File: config.mk
export PLATFORM = ihp-sg13g2
export DESIGN_NAME = uart_tx_ctrl
export DESIGN_NICKNAME = d
export VERILOG_FILES = /design/src/rtl/uart_tx_ctrl.sv
export SDC_FILE = /design/constraint.sdc
export NUM_CORES = 1
export LEC_CHECK = 0
export CORE_MARGIN = 30
export CORE_UTILIZATION = 62
export CTS_BUF_LIST = sg13g2_buf_8
export DETAILED_ROUTE_END_ITERATION = 10
export DONT_BUFFER_PORTS = 1
export GPL_TIMING_DRIVEN = 0
export HOLD_SLACK_MARGIN = 0.1
export PLACE_DENSITY = 0.8
export SYNTH_ARGS = -nofsm -noshare
export SYNTH_HDL_FRONTEND = slang
export SYNTH_SLANG_ARGS = --single-unit
File: constraint.sdc
create_clock -name i_Clk -period 1.27 [get_ports i_Clk]
set_input_delay 0.254 -clock i_Clk [delete_from_list [all_inputs] [get_ports i_Clk]]
set_output_delay 0.254 -clock i_Clk [all_outputs]
set_load 0.02 [all_outputs]
File: src/rtl/uart_tx_ctrl.sv
// uart_tx_ctrl: 8N1 UART transmitter FSM with ready/valid byte handoff and frame counter
// Ports: i_Clk clock; i_Rst_n async active-low reset; i_Tx_DV/i_Tx_Byte byte request, taken
// when o_Tx_Ready; current_state/bit_index expose the FSM; o_Tx_Byte held byte; o_Tx_Serial line;
// o_Tx_Active start..stop; o_Tx_Done one-cycle cleanup pulse; o_Frame_Count completed frames mod 256.
module uart_tx_ctrl #(
    parameter int CLKS_PER_BIT = 87
) (
    input  logic       i_Clk,
    input  logic       i_Rst_n,
    input  logic       i_Tx_DV,
    input  logic [7:0] i_Tx_Byte,
    output logic       o_Tx_Ready,
    output logic [2:0] current_state,
    output logic [2:0] bit_index,
    output logic [7:0] o_Tx_Byte,
    output logic       o_Tx_Serial,
    output logic       o_Tx_Active,
    output logic       o_Tx_Done,
    output logic [7:0] o_Frame_Count
);
    typedef enum logic [2:0] {
        s_IDLE         = 3'd0,
        s_TX_START_BIT = 3'd1,
        s_TX_DATA_BITS = 3'd2,
        s_TX_STOP_BIT  = 3'd3,
        s_CLEANUP      = 3'd4
    } state_t;
    localparam logic [11:0] LAST = 12'(CLKS_PER_BIT - 1);
    state_t      state_q, state_d;
    logic [11:0] clk_count_q, clk_count_d;
    logic [2:0]  bit_index_q, bit_index_d;
    logic [7:0]  tx_byte_q, tx_byte_d;
    logic [7:0]  frame_count_q, frame_count_d;
    logic        bit_end;
    assign bit_end = clk_count_q == LAST;
    always_ff @(posedge i_Clk or negedge i_Rst_n) begin
        if (!i_Rst_n) begin
            state_q       <= s_IDLE;
            clk_count_q   <= '0;
            bit_index_q   <= '0;
            tx_byte_q     <= '0;
            frame_count_q <= '0;
        end else begin
            state_q       <= state_d;
            clk_count_q   <= clk_count_d;
            bit_index_q   <= bit_index_d;
            tx_byte_q     <= tx_byte_d;
            frame_count_q <= frame_count_d;
        end
    end
    always_comb begin
        state_d       = state_q;
        clk_count_d   = bit_end ? '0 : clk_count_q + 12'd1;
        bit_index_d   = bit_index_q;
        tx_byte_d     = tx_byte_q;
        frame_count_d = frame_count_q;
        case (state_q)
            s_IDLE: begin
                clk_count_d = '0;
                if (i_Tx_DV) begin
                    tx_byte_d   = i_Tx_Byte;
                    bit_index_d = '0;
                    state_d     = s_TX_START_BIT;
                end
            end
            s_TX_START_BIT: state_d = bit_end ? s_TX_DATA_BITS : s_TX_START_BIT;
            s_TX_DATA_BITS: begin
                // bit_index wraps 7 -> 0 on its own, leaving it cleared for STOP
                if (bit_end) begin
                    bit_index_d = bit_index_q + 3'd1;
                    state_d     = bit_index_q == 3'd7 ? s_TX_STOP_BIT : s_TX_DATA_BITS;
                end
            end
            s_TX_STOP_BIT: state_d = bit_end ? s_CLEANUP : s_TX_STOP_BIT;
            s_CLEANUP: begin
                clk_count_d   = '0;
                frame_count_d = frame_count_q + 8'd1;
                state_d       = s_IDLE;
            end
            default: begin
                clk_count_d = '0;
                bit_index_d = '0;
                state_d     = s_IDLE;
            end
        endcase
    end
    assign current_state = state_q;
    assign bit_index     = bit_index_q;
    assign o_Tx_Byte     = tx_byte_q;
    assign o_Frame_Count = frame_count_q;
    assign o_Tx_Ready    = state_q == s_IDLE;
    assign o_Tx_Done     = state_q == s_CLEANUP;
    assign o_Tx_Active   = state_q == s_TX_START_BIT || state_q == s_TX_DATA_BITS || state_q == s_TX_STOP_BIT;
    assign o_Tx_Serial   = state_q == s_TX_START_BIT ? 1'b0 :
                           state_q == s_TX_DATA_BITS ? tx_byte_q[bit_index_q] : 1'b1;
endmodule

Yosys cells after proc, flatten, opt, wreduce, memory -nomap -nowiden. Index checks and enable logic that the tools add are counted.

Latch bits: 0. Bits in writable memories: 0. Memories kept: 0. Register bits: 34. Input port bits: 11. Bits in read-only memories: 0. Output and inout port bits: 26.

Bitwise operators: 1. Divide/modulo/power cells: 0. Reductions and logical operators: 8. Shifts and indexed selects: 0. Add/sub/neg operators: 3. Eq/ne operators: 8. Magnitude comparators: 1. Muxes and demuxes: 15. Multiply operators: 0.

Operator list (count): $mux W12 (2); $mux W3 (5); $add A12 B1 Y12 const B (1); $eq A12 B7 Y1 const B (1); $pmux W3 S4 (1); $pmux W3 S3 (1); $add A8 B1 Y8 const B (1); $eq A3 B2 Y1 const B (2); $eq A3 B3 Y1 const B (2); $reduce_or A3 Y1 (2); $lt A3 B4 Y1 const B (1); $mux W1 (4); $ne A2 B2 Y1 const B (2); $reduce_and A2 Y1 (2); $add A3 B1 Y3 const B (1); $bmux W1 S3 (1); $eq A3 B1 Y1 const B (1); $logic_not A3 Y1 (1); $reduce_and A3 Y1 (1); $logic_or A1 B1 Y1 (2); $mux W2 (1); $not A1 Y1 (1).

Depth between registers and ports, before layout. Gate-level depths: netlist of the first run.

Depth in word-level cells: 4. Gate-level depth with buffers: 6. Depth with buffers taken out: 5.

Worst setup path before layout of the first run. Ideal clock, no wire load.

Path kind: register to register. From: register state_q[0] (netlist: current_state[0]). To: register frame_count_q[7] (netlist: o_Frame_Count[7]). Setup time: 0.124 ns. Required time: 1.146 ns. Slack: 0.181 ns. Data arrival time: 0.965 ns. Stages on the path, launching flop included: 7. Buffers on the path: 1. Path through: dfrbpq_1 or2_1 buf_1 nor3_2 and3_2 nand3_1 xnor2_1.

Word-level cells in the longest chain between the ends: 1.

RTL lines: start: declaration (line 29) `state_t state_q, state_d;`; start signal: assignment (line 38) `state_q <= s_IDLE;`; start signal: assignment (line 44) `state_q <= state_d;`; $eq A3 B3 Y1 (line 57) `case (state_q)`; end signal: assignment (line 48) `frame_count_q <= frame_count_d;`; end: declaration (line 33) `logic [7:0] frame_count_q, frame_count_d;`.

No other way between the ends. A chain may end at the register's enable or synchronous reset.

Worst setup path after layout of the first run.
From: register bit_index_q[0] (netlist: bit_index[0]). To: output port o_Tx_Serial.

Word-level cells in the longest chain between the ends: 4.

RTL lines: start: declaration (line 31) `logic [2:0] bit_index_q, bit_index_d;`; start signal: assignment (line 46) `bit_index_q <= bit_index_d;`; $bmux W1 S3 (line 95) `state_q == s_TX_DATA_BITS ? tx_byte_q[bit_index_q] : 1'b1;`; $mux W1 (not written as such) (line 95); $mux W1 (line 95); $mux W1 (line 94) `assign o_Tx_Serial = state_q == s_TX_START_BIT ? 1'b0 :`; end: declaration (line 16) `output logic o_Tx_Serial,`.

No other way between the ends. The select of a mux whose other input is x is not followed.

==> results of run 1 <==
## layer usage
metal / track usage / wire length [um] / share of wire / vias to the layer above
Metal1: - / - / - / 554
Metal2: 0.126 / 3050 / 0.59 / 487
Metal3: 0.0646 / 2010 / 0.39 / 21
Metal4: 0.000572 / 102 / 0.020 / 0
Metal5: 0 / 0 / 0 / -
## power by group
part	switching [mW]	internal (mW)	total [mW]
Clock	0.292	0.533	0.825
Sequential	0.0153	1.44	1.45
Combinational	0.00327	0.00911	0.0124
Total	0.310	1.98	2.29
## per-stage QoR
stage                     area [sq um]  hold slack [ns]
after floorplan                   2910            0.304
after global placement            2910            0.319
after detailed placement          2910            0.331
after CTS                         3190            0.194
after global routing              3230            0.184
final                             3230            0.187
## cell type report
class	count	area [sq um]	share of cell area
clock buffers	9	212	0.0657
repair buffers	6	43.5	0.0135
clock inverters	6	32.7	0.0101
inverters	5	30.8	0.00955
flip-flops and latches	34	1670	0.517
plain buffers	3	38.1	0.0118
multi-input cells	102	1200	0.372
## worst min-delay path by stage
stage	slack, ns	startpoint	cells past startpoint	to
6_report	0.19	i_Rst_n	0	o_Frame_Count[1]$_DFFE_PN0P_
5_1_grt	0.18	i_Rst_n	0	o_Frame_Count[0]$_DFFE_PN0P_
4_1_cts	0.19	i_Rst_n	0	o_Frame_Count[1]$_DFFE_PN0P_
3_5_place_dp	0.33	clk_count_q[0]$_DFF_PN0_	1	clk_count_q[0]$_DFF_PN0_
3_3_place_gp	0.32	clk_count_q[5]$_DFF_PN0_	2	clk_count_q[5]$_DFF_PN0_
2_1_floorplan	0.30	clk_count_q[0]$_DFF_PN0_	1	clk_count_q[0]$_DFF_PN0_
## cell families (layout without fill, tap and decap cells)
group | count (synthesis) | after routing | share of synthesized area
AND/OR/NAND/NOR | 61 | 61 | 0.190
multiplexers | 10 | 10 | 0.0761
buffers and inverters | 8 | 29 | 0.0224
XOR/XNOR | 21 | 21 | 0.105
AO/OA/AOI/OAI | 10 | 10 | 0.0343
flip-flops | 34 | 34 | 0.572
## registers in the layout, summed over array words and instances (netlist names)
name and count:
bit_index 3, current_state 3, o_Frame_Count 8, clk_count_q 12, o_Tx_Byte 8
## cells in the final DEF (no fill, tap or decap), drive strengths merged, types with 2 or more instances in the layout
cell type and count:
dfrbpq 34, and2 4, nor2b 2, mux4 2, buf 18, mux2 8
o21ai 2, xor2 9, nor3 3, nor2 20, inv 11, nand2b 4
xnor2 12, a21oi 6, nand2 12, nand4 5, nand3 7
## repair_timing
item                                   CTS  global route
setup buffers                            1             5
hold buffers                             0             0
setup endpoints to repair                8             6
pin swaps                                1             4
endpoints found under the hold margin    0             0
resized for setup                        9             1
## worst register-to-register path, stage by stage (launching register included)
cell	delay, ns
sg13g2_dfrbpq_1	0.21
sg13g2_or4_1	0.23
sg13g2_nor4_2	0.18
sg13g2_and2_2	0.20
sg13g2_nand4_1	0.12
sg13g2_a221oi_1	0.15
==> metrics.md, run 1 <==
| Metric | Value |
|---|---|
| Number of antenna violations at the first check in global routing | 0 |
| Worst endpoint data arrival time | 0.98 ns |
| Achievable Freq | 0.809 GHz |
| Setup TNS | 0 ns |
| H-tree depth reported by CTS | 3 |
| R2R Path End | current_state[0]$_DFFE_PN0P_ |
| Site Rows | 18 |
| End point of the critical path | o_Tx_Serial |
| Status | completed |
| Number of cells produced by synthesis | 144 |
| Initial core utilization | 0.628 |
| Top FF cell, synth | sg13g2_dfrbpq_1 |
| Clock sink total | 34 |
| X dimension of the die | 129 um |
| Final-report hold violation count | 0 |
| Number of pins exceeding their max-slew limit in the final report | 0 |
| CP Data Required Time | 1.02 ns |
| Largest fanout of any net on the critical path | 3 |
| Worst voltage drop across the vdd grid | 4310 uV |
| Sequential fraction of the synthesis area | 0.572 |
| Post-synth top cells | 34 x sg13g2_dfrbpq_1, 20 x sg13g2_nor2_1, 12 x sg13g2_nand2_1, 12 x sg13g2_xnor2_1, 9 x sg13g2_xor2_1 |
| Transition time at the pin with the least slew margin | 0.235 ns |
| DRC Markers | 0 |
| Die area | 16,500 sq um |
| Via count normalized by instance count | 6.44 |
| Leftover overflow at the end of global routing | 0 |
| Proportion of netlist area held by the largest area contributor | 0.572 |
| Endpoints failing setup | 0 |
| Worst slew margin relative to its limit | 0.906 |
| Library cells used by synthesis | 27 |
| Number of max-fanout violations in the final report | 0 |
| Final RePlAce weighted congestion | 0.557 |
| Global-route wire length before repair | 7.77 mm |
| CTS buffer count | 9 |
| Bufs and invs on worst path | 1 |
| Most area-hungry cell type in the Yosys netlist | sg13g2_dfrbpq_1 |
| Hold WC Path Type | input port to async pin |
| Total global-route track usage | 0.0460 |
| Routed wirelength normalized by instance count | 31.3 um |
| Number of global-route vias before repair | 1,067 |
| Worst setup SP type | flip-flop |
| Layout overhead on the synthesized area | 11.0% |
| Clock slew at reported path FFs | 0.03 ns |
| Clk Tree Root Cell | sg13g2_buf_8 |
| Total instance count after detailed placement | 144 |
| Die Height | 129 um |
| Count of pins on the block boundary | 37 |
| Skew final | 0.00166 ns |
| Buffers on Ports | 0 |
| Worst-case setup margin in the final layout | 0.0332 ns |
| Depth of the most critical reg-to-reg path | 5 |
| Startpoint of the worst register-to-register path | clk_count_q[9]$_DFF_PN0_ |
| Mapped cell area | 2910 sq um |
| First-pass detailed-route iteration total | 4 |
| Worst-skew pair later-pin latency | 0.16 ns |
| CTS tree | built |
| Worst-case register-to-register setup slack | 0.04 ns |
| Most frequent cell after synthesis | sg13g2_dfrbpq_1 |
| Clock period minus final worst setup slack | 1.24 ns |
| Flop and latch count out of synthesis | 34 |
| HPWL Detailed | 3.79 mm |
| Fraction of final layout cells sized beyond drive strength 1 | 0.164 |
| Number of nets in the synthesized netlist | 155 |
| Final routed wirelength across all metal layers | 5.16 mm |
| Setup repair after global routing missed its margin | true |
| Number of well taps | 0 |
| Critical Path Start | bit_index[0]$_DFFE_PN0P_ |
| Minimum setup slack after placement | -0.126 ns |
| Ant. Diodes | 0 |
| Count of vias placed by the detailed router | 1,062 |
| Max-cap violations | 0 |
| Cell breakdown of the critical path | buf_8, mux4_1, and2_1, a21oi_2, a21oi_2 |
| P_leak | 112 nW |
| Instance count on the critical path | 5 |
| Non-filler instance count after layout | 165 |
| Post-route fraction of the period consumed by the critical path | 0.974 |
| Fillers | 193 |
| Top cell by count, worst path | sg13g2_a21oi_2 |
| Std-Cell Core Area | 4640 sq um |
| Post-layout net count | 172 |
| Critical path's largest stage delay | 0.22 ns |
| DRT iter0 DRCs | 75 |
| Crit Path Category | flip-flop to output port |
| CTS max path bufs | 2 |
| Synthesized area per cell | 20.2 sq um |
| Kind of end point of the critical path | output port |
| Synthesis warning total | 1 |
| Pwr dens | 709 nW/um^2 |
| Synth area leaders | sg13g2_dfrbpq_1 57%, sg13g2_xnor2_1 6.0%, sg13g2_mux2_1 5.0%, sg13g2_nor2_1 5.0%, sg13g2_xor2_1 4.5% |
| CP max-delay cell | sg13g2_dfrbpq_2 |
| Post-route antenna net violation count | 0 |
| Maximum number of pins on one net before global-route repair | 35 |
| Total Power | 2.29 mW |
| Core Util, Final | 0.696 |
| CP delay by family, top | flip-flops |
No activity file was read; power rests on OpenSTA's default activity.
==> run 2, diff against run 1 <==
--- a/config.mk
+++ b/config.mk
@@ -6,13 +6,11 @@
 export NUM_CORES = 1
 export LEC_CHECK = 0
 export CORE_MARGIN = 30
-export CORE_UTILIZATION = 62
-export CTS_BUF_LIST = sg13g2_buf_8
+export CORE_UTILIZATION = 60
 export DETAILED_ROUTE_END_ITERATION = 10
 export DONT_BUFFER_PORTS = 1
-export GPL_TIMING_DRIVEN = 0
 export HOLD_SLACK_MARGIN = 0.1
-export PLACE_DENSITY = 0.8
+export PLACE_DENSITY = 0.78
 export SYNTH_ARGS = -nofsm -noshare
 export SYNTH_HDL_FRONTEND = slang
 export SYNTH_SLANG_ARGS = --single-unit
==> run 2 against run 1 <==
Global-route usage is 0.31 points lower. Via count is 4.6% higher. Clock-buffer cell count did not move. Critical endpoint unchanged. Sequential power hardly changed. Critical path type unchanged. Sequential share of layout area is 1.6 points higher. Die area up 1.8%. Flip-flop and latch count stayed put. Maximum frequency up 1.2%.
==> metrics.md, run 2 (same netlist as run 1, synthesis figures left out) <==
| Metric | Value |
|---|---|
| Status | completed |
| Hold WC Path Type | input port to async pin |
| Skew final | 0.00471 ns |
| Layout overhead on the synthesized area | 7.67% |
| Clock share of power | 0.211 |
| Number of max-fanout violations in the final report | 0 |
| Leftover overflow at the end of global routing | 0 |
| WHS | 0.112 ns |
| Worst slew margin relative to its limit | 0.874 |
| Depth of the most critical reg-to-reg path | 6 |
| CTS buffer count | 9 |
| CTS max path bufs | 2 |
| Number of well taps | 0 |
| First-pass detailed-route iteration total | 4 |
| Core Util, Final | 0.666 |
| DRT iter0 DRCs | 57 |
| Site Rows | 18 |
| Buffers on Ports | 0 |
| Via count normalized by instance count | 6.42 |
| Clock sink total | 34 |
| X dimension of the die | 130 um |
| CP Data Required Time | 1.02 ns |
| Most flop-heavy register | clk_count_q |
| P_leak | 113 nW |
| Clk Tree Root Cell | sg13g2_buf_2 |
| Std-Cell Core Area | 4700 sq um |
| Endpoints failing setup | 0 |
| Total Power | 1.85 mW |
| Maximum number of pins on one net before global-route repair | 35 |
| Fraction of final layout cells sized beyond drive strength 1 | 0.139 |
| Internal power | 1.59 mW |
| Combinational share of power | 0.009 |
| Cts hold-fix bufs | 0 |
| Global-route wire length before repair | 7.98 mm |
| Post-route antenna net violation count | 0 |
| Most common cell after layout, fill and taps aside | sg13g2_dfrbpq_1 |
| Worst-skew pair later-pin latency | 0.24 ns |
| Ant. Diodes | 0 |
| HPWL Detailed | 3.98 mm |
| Worst setup SP type | flip-flop |
| Worst voltage drop across the vdd grid | 5840 uV |
| Transition time at the pin with the least slew margin | 0.315 ns |
| Fillers | 230 |
| Setup repair after global routing missed its margin | true |
| Worst-case register-to-register setup slack | 0.07 ns |
| Worst endpoint data arrival time | 0.97 ns |
| Kind of end point of the critical path | output port |
| Final-report hold violation count | 0 |
| Crit Path Category | flip-flop to output port |
| Die area | 16,800 sq um |
| Count of vias placed by the detailed router | 1,111 |
| R2R Path End | bit_index[1]$_DFFE_PN0P_ |
| Most frequent cells in the layout | 31 x sg13g2_dfrbpq_1, 19 x sg13g2_nor2_1, 15 x sg13g2_buf_1 |
| Largest fanout of any net on the critical path | 3 |
| Clock period minus final worst setup slack | 1.22 ns |
| H-tree depth reported by CTS | 3 |
| Die Height | 130 um |
| Post-layout net count | 180 |
| Area of all placed cells without fillers | 3130 sq um |
| Post-route fraction of the period consumed by the critical path | 0.962 |
| Part of the power in registers | 0.780 |
| Pwr dens | 590 nW/um^2 |
| DP Area | 2980 sq um |
| Achievable Freq | 0.818 GHz |
| Number of pins exceeding their max-slew limit in the final report | 0 |
| Total global-route track usage | 0.0429 |
| Reported net switching power | 257 uW |
| CTS tree | built |
| Final routed wirelength across all metal layers | 5.14 mm |
| Flip-flop count of the largest register after layout | 12 |
| Number of antenna violations at the first check in global routing | 0 |
| DRC Markers | 0 |
| Routed wirelength normalized by instance count | 29.7 um |
| Clock slew at reported path FFs | 0.06 ns |
| Number of global-route vias before repair | 1,168 |
| Count of pins on the block boundary | 37 |
| Max-cap violations | 0 |
| Initial core utilization | 0.619 |
| Final RePlAce weighted congestion | 0.540 |
| Fraction of power spent switching nets | 0.139 |
| Startpoint of the worst register-to-register path | clk_count_q[9]$_DFF_PN0_ |
run 2: worst max-delay path by stage:
stage,endpoint,start
2_1_floorplan,o_Frame_Count[7]$_DFFE_PN0P_,current_state[0]$_DFFE_PN0P_
3_3_place_gp,current_state[0]$_DFFE_PN0P_,clk_count_q[9]$_DFF_PN0_
3_5_place_dp,current_state[0]$_DFFE_PN0P_,clk_count_q[9]$_DFF_PN0_
4_1_cts,o_Tx_Serial,bit_index[0]$_DFFE_PN0P_
5_1_grt,o_Tx_Serial,bit_index[0]$_DFFE_PN0P_
6_report,o_Tx_Serial,bit_index[0]$_DFFE_PN0P_
run 2: timing repair:
item	4_1_cts	5_1_grt
endpoints found under the hold margin	0	31
endpoints found under the setup margin	1	3
pin swaps	0	2
resized for setup	4	3
setup buffers	0	2
run 2: critical path, cell delays in order, from the launching register on:
cell             delay (ns)
sg13g2_dfrbpq_2        0.23
sg13g2_mux4_1          0.24
sg13g2_and2_1          0.09
sg13g2_a21oi_2         0.06
sg13g2_a21oi_2         0.12
run 2: area by class of cell:
| class | instances | area [sq um] | share of cell area |
|---|---|---|---|
| clock buffers | 9 | 81.6 | 0.0261 |
| clock inverters | 6 | 32.7 | 0.0104 |
| inverters | 5 | 27.2 | 0.00869 |
| multi-input cells | 102 | 1190 | 0.381 |
| flip-flops and latches | 34 | 1670 | 0.533 |
| repair buffers | 17 | 127 | 0.0405 |
run 2: power groups by stage:
stage / logic [mW] / registers [mW] / clock network (mW)
2_1_floorplan: 0.0103 / 1.46 / 0
3_3_place_gp: 0.0156 / 1.46 / 0
3_5_place_dp: 0.0159 / 1.46 / 0
4_1_cts: 0.0163 / 1.44 / 0.402
5_1_grt: 0.0179 / 1.44 / 0.449
6_report: 0.0166 / 1.44 / 0.390
run 2: per-layer routing:
layer	up-vias	wire length (um)	track usage	share of wire
Metal2	524	2870	0.109	0.56
Metal4	0	99	0	0.019
Metal5	-	0	0	0
Metal1	565	-	-	-
Metal3	22	2170	0.0677	0.42
run 2: through the flow:
step                setup TNS (ns)  std cells  setup slack (ns)
finish                           0        173            0.0477
global route               -0.0361        173           -0.0361
CTS                              0        171            0.0192
detailed placement               0        156             0.119
global placement                 0        156             0.141
floorplan                        0        144             0.181
==> run 3, diff against run 2 <==
--- a/config.mk
+++ b/config.mk
@@ -6,11 +6,11 @@
 export NUM_CORES = 1
 export LEC_CHECK = 0
 export CORE_MARGIN = 30
-export CORE_UTILIZATION = 60
+export CORE_UTILIZATION = 55
 export DETAILED_ROUTE_END_ITERATION = 10
 export DONT_BUFFER_PORTS = 1
 export HOLD_SLACK_MARGIN = 0.1
-export PLACE_DENSITY = 0.78
+export PLACE_DENSITY = 0.75
 export SYNTH_ARGS = -nofsm -noshare
 export SYNTH_HDL_FRONTEND = slang
 export SYNTH_SLANG_ARGS = --single-unit
==> constraint.sdc (replaced) <==
create_clock -name i_Clk -period 0.99 [get_ports i_Clk]
set_input_delay 0.198 -clock i_Clk [delete_from_list [all_inputs] [get_ports i_Clk]]
set_output_delay 0.198 -clock i_Clk [all_outputs]
set_load 0.02 [all_outputs]
==> run 3 against run 2 <==
The flow now finishes with violations (max-fanout violations, negative setup slack). Clock power up 77%. Die area up 4.8%. First-iteration DRC count unchanged. Largest power group unchanged.
==> metrics.md, run 3 (same netlist as run 1, synthesis figures left out) <==
| Metric | Value |
|---|---|
| CP delay by family, top | simple AND/OR/NAND/NOR gates |
| Clk Tree Root Cell | sg13g2_buf_4 |
| Core Util, Final | 0.726 |
| H-tree depth reported by CTS | 3 |
| Worst slew margin relative to its limit | 0.914 |
| Layout overhead on the synthesized area | 29.9% |
| Worst-skew pair later-pin latency | 0.22 ns |
| Die Height | 133 um |
| First-pass detailed-route iteration total | 4 |
| Pwr dens | 692 nW/um^2 |
| Clock period minus final worst setup slack | 1.14 ns |
| Hold WC Path Type | input port to flip-flop |
| Number of global-route vias before repair | 1,322 |
| Worst endpoint data arrival time | 1.24 ns |
| Failing checks | max-fanout violations, negative setup slack |
| Buffers on Ports | 0 |
| Area of all placed cells without fillers | 3780 sq um |
| Final RePlAce weighted congestion | 0.555 |
| Status | finished, violations left |
| DRT iter0 DRCs | 57 |
| Final routed wirelength across all metal layers | 5.97 mm |
| Initial core utilization | 0.559 |
| Clock share of power | 0.264 |
| Skew final | 0.00441 ns |
| Count of vias placed by the detailed router | 1,279 |
| CP max-delay cell | sg13g2_or4_1 |
| Endpoints failing setup | 18 |
| Post-layout net count | 229 |
| Non-filler instance count after layout | 223 |
| Die area | 17,600 sq um |
| Std-Cell Core Area | 5210 sq um |
| CTS tree | built |
| Final-report hold violation count | 0 |
| Site Rows | 19 |
| Number of pins exceeding their max-slew limit in the final report | 0 |
| Worst voltage drop across the vdd grid | 5290 uV |
| Crit Path Category | flip-flop to flip-flop |
| Fraction of final layout cells sized beyond drive strength 1 | 0.242 |
| Count of pins on the block boundary | 37 |
| Most common cell after layout, fill and taps aside | sg13g2_buf_1 |
| Number of max-fanout violations in the final report | 1 |
| Critical path's largest stage delay | 0.22 ns |
| Ant. Diodes | 0 |
| Setup repair after global routing missed its margin | true |
| DP Area | 3230 sq um |
| Worst-case setup margin in the final layout | -0.152 ns |
| Largest fanout of any net on the critical path | 3 |
| Number of well taps | 0 |
| Total global-route track usage | 0.0434 |
| Number of antenna violations at the first check in global routing | 0 |
| Post-route antenna net violation count | 0 |
| Fraction of power spent switching nets | 0.143 |
| Max-cap violations | 0 |
| Clock slew at reported path FFs | 0.04 ns |
| Total Power | 2.62 mW |
| Combinational share of power | 0.030 |
| Internal power | 2.24 mW |
| WHS | 0.114 ns |
| HPWL Detailed | 4.23 mm |
| Total instance count after detailed placement | 185 |
| Most flop-heavy register | clk_count_q |
| Part of the power in registers | 0.705 |
| Worst-case register-to-register setup slack | -0.15 ns |
| P_leak | 120 nW |
| Global-route wire length before repair | 8.40 mm |
| Routed wirelength normalized by instance count | 26.8 um |
| Clock sink total | 34 |
| Maximum number of pins on one net before global-route repair | 35 |
| CTS buffer count | 9 |
| Achievable Freq | 0.875 GHz |
| Transition time at the pin with the least slew margin | 0.215 ns |
| Flip-flop count of the largest register after layout | 12 |
| CP Data Required Time | 1.08 ns |
| X dimension of the die | 133 um |
| Via count normalized by instance count | 5.74 |
| Worst setup SP type | flip-flop |
| Leftover overflow at the end of global routing | 0 |
| Most frequent cells in the layout | 43 x sg13g2_buf_1, 27 x sg13g2_dfrbpq_1, 16 x sg13g2_nor2_1 |
| Bufs and invs on worst path | 1 |
| Reported net switching power | 375 uW |
| CTS max path bufs | 2 |
| Cell breakdown of the critical path | or4_1, nor4_2, buf_1, nand3_1, xnor2_1, nor2_1 |
| Kind of end point of the critical path | flip-flop |
| Post-route fraction of the period consumed by the critical path | 1.15 |
| DRC Markers | 0 |
-- run 3: changes by cell type in the layout (fill, tap and decap cells not counted), moves of 2 or more --
cell and change:
sg13g2_dlygate4sd3_1 +7, sg13g2_dfrbpq_1 -4, sg13g2_nand2_1 -4, sg13g2_nand2_2 +4
sg13g2_nor2_1 -3, sg13g2_nor2_2 +3, sg13g2_inv_1 -2, sg13g2_buf_4 +9
sg13g2_dfrbpq_2 +4, sg13g2_buf_1 +28, sg13g2_buf_8 +4
-- run 3: cell type report --
class,instances,area [sq um]
Sequential cell,34,1680
Fill cell,215,1420
Multi-Input combinational cell,102,1230
Timing Repair Buffer,66,668
Clock buffer,10,138
Inverter,5,34.5
Clock inverter,6,32.7
-- run 3: power groups by stage --
stage               Clock, mW  Sequential (mW)  Combinational, mW
global placement            0             1.86             0.0369
CTS                     0.705             1.84             0.0384
finish                  0.691             1.84             0.0797
detailed placement          0             1.87             0.0373
global route            0.758             1.84             0.0850
floorplan                   0             1.88             0.0134
-- run 3: what timing repair did --
| action | 4_1_cts | 5_1_grt |
|---|---|---|
| setup buffers | 11 | 4 |
| setup endpoints to repair | 18 | 31 |
| pin swaps | 14 | 6 |
| resized for setup | 11 | 18 |
| endpoints found under the hold margin | 32 | 41 |
-- run 3: worst paths after layout --
kind	cells past startpoint	endpoint	startpoint
max in group asynchronous	1	o_Tx_Byte[1]$_DFFE_PN0P_	i_Rst_n
max reg2reg	6	current_state[1]$_DFFE_PN0P_	clk_count_q[3]$_DFF_PN0_
min in group asynchronous	1	o_Frame_Count[4]$_DFFE_PN0P_	i_Rst_n
min reg2reg	1	o_Frame_Count[7]$_DFFE_PN0P_	o_Frame_Count[7]$_DFFE_PN0P_
max	6	current_state[1]$_DFFE_PN0P_	clk_count_q[3]$_DFF_PN0_
min	1	o_Tx_Byte[5]$_DFFE_PN0P_	i_Tx_Byte[5]
-- run 3: metrics by stage --
| step | setup WS [ns] | setup TNS, ns |
|---|---|---|
| 3_5_place_dp | -0.172 | -1.06 |
| 6_report | -0.152 | -1.40 |
| 3_3_place_gp | -0.0963 | -0.480 |
| 2_1_floorplan | -0.0855 | -0.248 |
| 5_1_grt | -0.217 | -2.99 |
| 4_1_cts | -0.169 | -1.11 |
-- run 3: per-layer routing --
layer | routed length [um] | GRT usage
Metal5 | 14 | 0
Metal4 | 112 | 0
Metal3 | 2400 | 0.0692
Metal2 | 3450 | 0.109
